==> src/rtl/mul_pkg.sv <==
// Shared opcode encodings and stage payload widths for the RV32M multiply unit.
package mul_pkg;

   localparam logic [1:0] MUL_OP_MUL    = 2'b00;
   localparam logic [1:0] MUL_OP_MULH   = 2'b01;
   localparam logic [1:0] MUL_OP_MULHSU = 2'b10;
   localparam logic [1:0] MUL_OP_MULHU  = 2'b11;

   localparam int unsigned MUL_OP_W   = 2;
   localparam int unsigned MUL_OPND_W = 32;
   localparam int unsigned MUL_PROD_W = 64;
   localparam int unsigned MUL_RES_W  = 32;

endpackage

==> src/rtl/mul_issue_unit_multiplier32.sv <==
// Multiplier32: combinational 32x32 unsigned multiplier, Wallace-style carry-save tree.
module Multiplier32 (
   input  logic [31:0] a,
   input  logic [31:0] b,
   output logic [63:0] product
);

   // Reduce 32 partial-product rows with 3:2 compressors (32->22->15->10->7->5->4->3->2), then one final add.
   always_comb begin
      logic [63:0] cur [32];
      logic [63:0] nxt [32];
      logic [63:0] r0, r1, r2;
      int unsigned n, m, base;

      for (int unsigned i = 0; i < 32; i++) begin
         cur[i] = b[i] ? ({32'b0, a} << i) : '0;
      end
      n = 32;

      for (int unsigned lvl = 0; lvl < 8; lvl++) begin
         for (int unsigned i = 0; i < 32; i++) begin
            nxt[i] = '0;
         end
         m = 0;
         for (int unsigned g = 0; g < 11; g++) begin
            base = 3 * g;
            if (base + 2 < n) begin
               r0 = cur[5'(base)];
               r1 = cur[5'(base + 1)];
               r2 = cur[5'(base + 2)];
               nxt[5'(m)]     = r0 ^ r1 ^ r2;
               nxt[5'(m + 1)] = ((r0 & r1) | (r0 & r2) | (r1 & r2)) << 1;
               m = m + 2;
            end
         end
         // Rows left over after grouping by three pass straight through to the next level.
         for (int unsigned j = 0; j < 3; j++) begin
            base = 3 * (n / 3) + j;
            if (base < n) begin
               nxt[5'(m)] = cur[5'(base)];
               m = m + 1;
            end
         end
         cur = nxt;
         n   = m;
      end

      product = cur[0] + cur[1];
   end

endmodule

==> src/rtl/mul_issue_unit.sv <==
// Two-stage RV32M multiply execute unit: magnitude front end, Multiplier32, sign fix-up back end.
module mul_issue_unit
   import mul_pkg::*;
#(
   parameter int unsigned TAG_W = 5
) (
   input  logic                  clk,
   input  logic                  rst_n,
   input  logic                  flush,
   input  logic                  in_valid,
   output logic                  in_ready,
   input  logic [MUL_OP_W-1:0]   in_op,
   input  logic [MUL_OPND_W-1:0] in_a,
   input  logic [MUL_OPND_W-1:0] in_b,
   input  logic [TAG_W-1:0]      in_tag,
   output logic                  out_valid,
   input  logic                  out_ready,
   output logic [MUL_RES_W-1:0]  out_data,
   output logic [TAG_W-1:0]      out_tag
);

   // Stage A registers
   logic                  a_valid;
   logic [MUL_OPND_W-1:0] a_mag_a;
   logic [MUL_OPND_W-1:0] a_mag_b;
   logic                  a_neg;
   logic [MUL_OP_W-1:0]   a_op;
   logic [TAG_W-1:0]      a_tag;

   // Stage B registers
   logic                  b_valid;
   logic [MUL_PROD_W-1:0] b_prod;
   logic                  b_neg;
   logic [MUL_OP_W-1:0]   b_op;
   logic [TAG_W-1:0]      b_tag;

   logic                  adv_a, adv_b, accept;
   logic                  sgn_a, sgn_b;
   logic [MUL_OPND_W-1:0] mag_a, mag_b;
   logic                  neg_in;
   logic [MUL_PROD_W-1:0] mult_prod;
   logic [MUL_PROD_W-1:0] fixed;

   assign adv_b    = !b_valid || out_ready;
   assign adv_a    = !a_valid || adv_b;
   assign in_ready = adv_a && !flush;
   assign accept   = in_valid && in_ready;

   // Operand signedness and magnitudes; MUL is treated as signed x signed since its low word is unaffected.
   always_comb begin
      sgn_a  = (in_op != MUL_OP_MULHU);
      sgn_b  = (in_op == MUL_OP_MUL) || (in_op == MUL_OP_MULH);
      mag_a  = (sgn_a && in_a[MUL_OPND_W-1]) ? (~in_a + 1'b1) : in_a;
      mag_b  = (sgn_b && in_b[MUL_OPND_W-1]) ? (~in_b + 1'b1) : in_b;
      neg_in = ((sgn_a && in_a[MUL_OPND_W-1]) ^ (sgn_b && in_b[MUL_OPND_W-1]))
               && (mag_a != '0) && (mag_b != '0);
   end

   // Stage A capture: holds while stage B is stalled, cleared by flush
   always_ff @(posedge clk or negedge rst_n) begin
      if (!rst_n) begin
         a_valid <= 1'b0;
         a_mag_a <= '0;
         a_mag_b <= '0;
         a_neg   <= 1'b0;
         a_op    <= '0;
         a_tag   <= '0;
      end else if (flush) begin
         a_valid <= 1'b0;
      end else if (adv_a) begin
         a_valid <= accept;
         if (accept) begin
            a_mag_a <= mag_a;
            a_mag_b <= mag_b;
            a_neg   <= neg_in;
            a_op    <= in_op;
            a_tag   <= in_tag;
         end
      end
   end

   Multiplier32 u_mult (
      .a       (a_mag_a),
      .b       (a_mag_b),
      .product (mult_prod)
   );

   // Stage B capture: the product register is only rewritten when the consumer frees it
   always_ff @(posedge clk or negedge rst_n) begin
      if (!rst_n) begin
         b_valid <= 1'b0;
         b_prod  <= '0;
         b_neg   <= 1'b0;
         b_op    <= '0;
         b_tag   <= '0;
      end else if (flush) begin
         b_valid <= 1'b0;
      end else if (adv_b) begin
         b_valid <= a_valid;
         if (a_valid) begin
            b_prod <= mult_prod;
            b_neg  <= a_neg;
            b_op   <= a_op;
            b_tag  <= a_tag;
         end
      end
   end

   // Sign fix-up and word select
   always_comb begin
      fixed     = b_neg ? (~b_prod + 1'b1) : b_prod;
      out_data  = (b_op == MUL_OP_MUL) ? fixed[MUL_RES_W-1:0] : fixed[MUL_PROD_W-1:MUL_RES_W];
      out_tag   = b_tag;
      out_valid = b_valid;
   end

endmodule

==> config.mk <==
export PLATFORM = ihp-sg13g2
export DESIGN_NAME = mul_issue_unit
export DESIGN_NICKNAME = d
export VERILOG_FILES = /design/src/rtl/mul_pkg.sv /design/src/rtl/mul_issue_unit_multiplier32.sv /design/src/rtl/mul_issue_unit.sv
export SDC_FILE = /design/constraint.sdc
export NUM_CORES = 2
export LEC_CHECK = 0
export BUFFER_PORTS_ARGS = -buffer_cell sg13g2_buf_4
export CAP_MARGIN = 20
export CORE_ASPECT_RATIO = 1.1
export CORE_MARGIN = 20
export CORE_UTILIZATION = 30
export CTS_BUF_LIST = sg13g2_buf_8
export CTS_CLUSTER_SIZE = 7
export DETAILED_ROUTE_END_ITERATION = 12
export GPL_TIMING_DRIVEN = 0
export HOLD_SLACK_MARGIN = 0.12
export PLACE_DENSITY = 0.5
export SLEW_MARGIN = 20
export SYNTH_ARGS = -nofsm -noshare
export SYNTH_HDL_FRONTEND = slang
export SYNTH_SLANG_ARGS = --single-unit
==> constraint.sdc <==
create_clock -name clk -period 6.8 [get_ports clk]
set_input_delay 1.36 -clock clk [delete_from_list [all_inputs] [get_ports clk]]
set_output_delay 1.36 -clock clk [all_outputs]
set_load 0.02 [all_outputs]
==> impl_metrics.yaml <==
run_status:
  status: "finished, violations left"
  violations: "fanout limit, setup timing"
setup_path:
  cpPeakStageDelay_ns: 0.30
  crit_fanout: 8
  reg2reg_depth: 74
  endpoint_kind: "flip-flop"
  cp_slowest_cell: "a221oi_1"
  crit_top_cell: "buf_1"
  ff2ff_setup_slack_ns: -0.49
  r2r-end: "b_prod[11]$_DFFE_PN0P_"
  crit_type: "reg2reg"
  crit_required_ns: 7.02
  worstSetupStartpointType: "flip-flop"
  worstPathArrival_ns: 7.51
  rr_startpoint: "a_mag_a[0]$_DFFE_PN0P_"
clock_network:
  insertion_delay_ns: 0.36
  cts-buffers-inserted: 49
  ctsHoldBuffers: 0
  root_buffer: "buf_8"
  cts_tree: "done"
  htree_num_levels: 5
  clk_pin_slew_ns: 0.04
  clockBufferDepth: 3
  cts_sinks: 146
floorplan:
  start_util_pct: 30.2
  core_um2: 338000
  dieArea_um2: 389000
  die_h_um: 652
  rows: 161
  io_pins: 115
  die_w_um: 596
  taps: 0
logic_synthesis:
  ys.flop_type: "dfrbpq_1"
  synth_seq_cells: 146
  netlist_top_cells_count: "nand2_1 (1681), xnor2_1 (1444), o21ai_1 (996), buf_1 (639), nor2_1 (514)"
  synth_cell_types: 41
  syn_nets: 9304
  synth.area.top_cells: "xnor2_1 (21%), nand2_1 (12%), o21ai_1 (8.9%), dfrbpq_1 (7.0%), xor2_1 (6.7%)"
  synth_most_common_cell: "nand2_1"
  syn_area_per_cell_um2: 11.1
  yosys_warnings: 1
  synth-seq-area-share_pct: 7.01
  yosys.area.top_type: "xnor2_1"
  netlist_instances: 9228
  yosysTopAreaCellShare_pct: 20.5
  syn-cell-area_um2: 102000
sta:
  finClkSkew_ns: 0.0161
  fin_crit_sh_pct: 107
  slew_headroom_pct: 79.0
  fin_crit_ns: 7.29
  final-hold-violation-count: 0
  worstMarginPinSlew_ns: 0.526
  setup_ws_ns: -0.486
  setup_viol: 4
  drv_slew: 0
  drv_fanout: 1
  max_freq_ghz: 0.137
  rsz0062_at_grt: "yes"
hold_path:
  hp-class: "reg2reg"
  hold_start: "b_prod[3]$_DFFE_PN0P_"
  whs_path_depth: 2
  whs_endpoint: "b_prod[3]$_DFFE_PN0P_"
routing:
  vias: 66513
  routed_wl_um: 355000
  firstDrtPassIters: 5
  drtIter0Drc: 4701
  wl_metal4_um: 41600
  drc: 0
  wl_metal3_um: 137000
  drtAntennaViolNets: 0
  wl_metal2_um: 175000
  vias_per_cell: 6.38
  detail_route.wl_per_cell_um: 34.0
global_routing:
  track_usage_pct: 11.2
  grt_pass1_vias: 59594
  grt.overflow.total: 0
  grt_pass1_wl_um: 486000
  grt_max_degree: 17
  antenna_found_initial: 8
place:
  gp_congestion: 0.513
  dp_cells: 9753
  place_area_um2: 107000
  hpwl_um: 303000
  io_buffers: 107
layout:
  stdcell_area_um2: 117000
  fill_cells: 23178
  antenna_cells: 0
  num-nets-final: 10497
  area_growth_pct: 14.9
  drive_above_1_share_pct: 13.1
  layout.cells.non_filler: 10433
flow_run:
  max-cap-violations: 0
-- layer usage --
layer | vias up | track usage (%) | share of wire [%]
Metal1 | 32374 | - | -
Metal3 | 3176 | 16.0 | 39
Metal2 | 30874 | 27.5 | 49
Metal4 | 89 | 2.59 | 12
Metal5 | - | 0 | 0.21
-- metrics by stage --
stage	TNS, ns	hold slack [ns]	util, %	setup slack [ns]
after floorplan	0	0.263	-	0.472
after global placement	-0.809	0.300	30.6	-0.191
after detailed placement	-30.38	0.300	31.5	-1.84
after CTS	-0.355	0.307	33.0	-0.0968
after global routing	-5.41	0.329	34.7	-0.658
final	-0.698	0.308	34.7	-0.486
-- logic make-up (layout without fill, tap and decap cells) --
logic type	count (synthesis)	after routing	share of synthesized area, %
compound gates	1954	1954	19.0
simple gates	3789	3789	31.2
buf+inv	1383	2588	14.9
xor+xnor	1912	1912	27.2
flops	146	146	7.01
mux	44	44	0.782
-- cells in the final DEF (no fill, tap or decap), types with 6 or more instances in the layout --
master / instances
a21o_1: 216
a21o_2: 6
a21oi_1: 374
a21oi_2: 89
a221oi_1: 58
a22oi_1: 215
and2_1: 272
and3_1: 43
and4_1: 37
buf_1: 1281
buf_16: 71
buf_2: 375
buf_4: 287
buf_8: 345
dfrbpq_1: 121
dfrbpq_2: 25
inv_1: 222
mux2_1: 44
nand2_1: 1636
nand2_2: 70
nand2b_1: 193
nand3_1: 172
nand3b_1: 39
nand4_1: 201
nor2_1: 506
nor2_2: 14
nor2b_1: 121
nor2b_2: 7
nor3_1: 90
nor3_2: 36
nor4_1: 15
nor4_2: 16
o21ai_1: 996
or2_1: 241
or3_1: 55
or4_1: 10
xnor2_1: 1444
xor2_1: 468
-- area by class of cell --
class	instances	area, um2	share of cell area [%]
plain buffers	1130	14200	12.1
repair buffers	1181	12900	11.0
clock inverters	14	76.2	0.0650
clock buffers	49	1160	0.985
multi-input cells	7699	80600	68.7
flip-flops and latches	146	7200	6.14
inverters	214	1180	1.01
-- worst max-delay path: cells and delay by family, from the launching register on --
family,cells,cell delay [ns]
AND/OR/NAND/NOR,4,0.46
AO/OA/AOI/OAI,8,0.98
buffers and inverters,60,5.13
flip-flops,1,0.18
XOR/XNOR,2,0.39
-- flip-flops by register name, summed over array words and instances, names as in the netlist --
register / flops
b_prod: 64
out_valid: 1
a_neg: 1
a_valid: 1
b_neg: 1
a_op: 2
a_tag: 5
b_op: 2
a_mag_a: 32
a_mag_b: 32
out_tag: 5
-- how the worst max path moves through the flow --
stage	from	end	cells past startpoint
CTS	b_prod[0]$_DFFE_PN0P_	out_data[30]	48
global placement	a_mag_b[2]$_DFFE_PN0P_	b_prod[63]$_DFFE_PN0P_	49
detailed placement	a_mag_b[2]$_DFFE_PN0P_	b_prod[63]$_DFFE_PN0P_	56
finish	a_mag_a[0]$_DFFE_PN0P_	b_prod[11]$_DFFE_PN0P_	74
global route	a_mag_b[6]$_DFFE_PN0P_	b_prod[11]$_DFFE_PN0P_	77
floorplan	b_prod[0]$_DFFE_PN0P_	out_data[30]	47
-- timing repair --
| action | in CTS | in global routing |
|---|---|---|
| pin swaps | 197 | 466 |
| resized for setup | 408 | 442 |
| hold endpoints to repair | 0 | 0 |
| setup buffers | 257 | 408 |
| endpoints found under the setup margin | 37 | 22 |
Power is left out: the tool's default activity adds up to more than one toggle a clock period on the data nets, which glitch-free logic cannot reach.
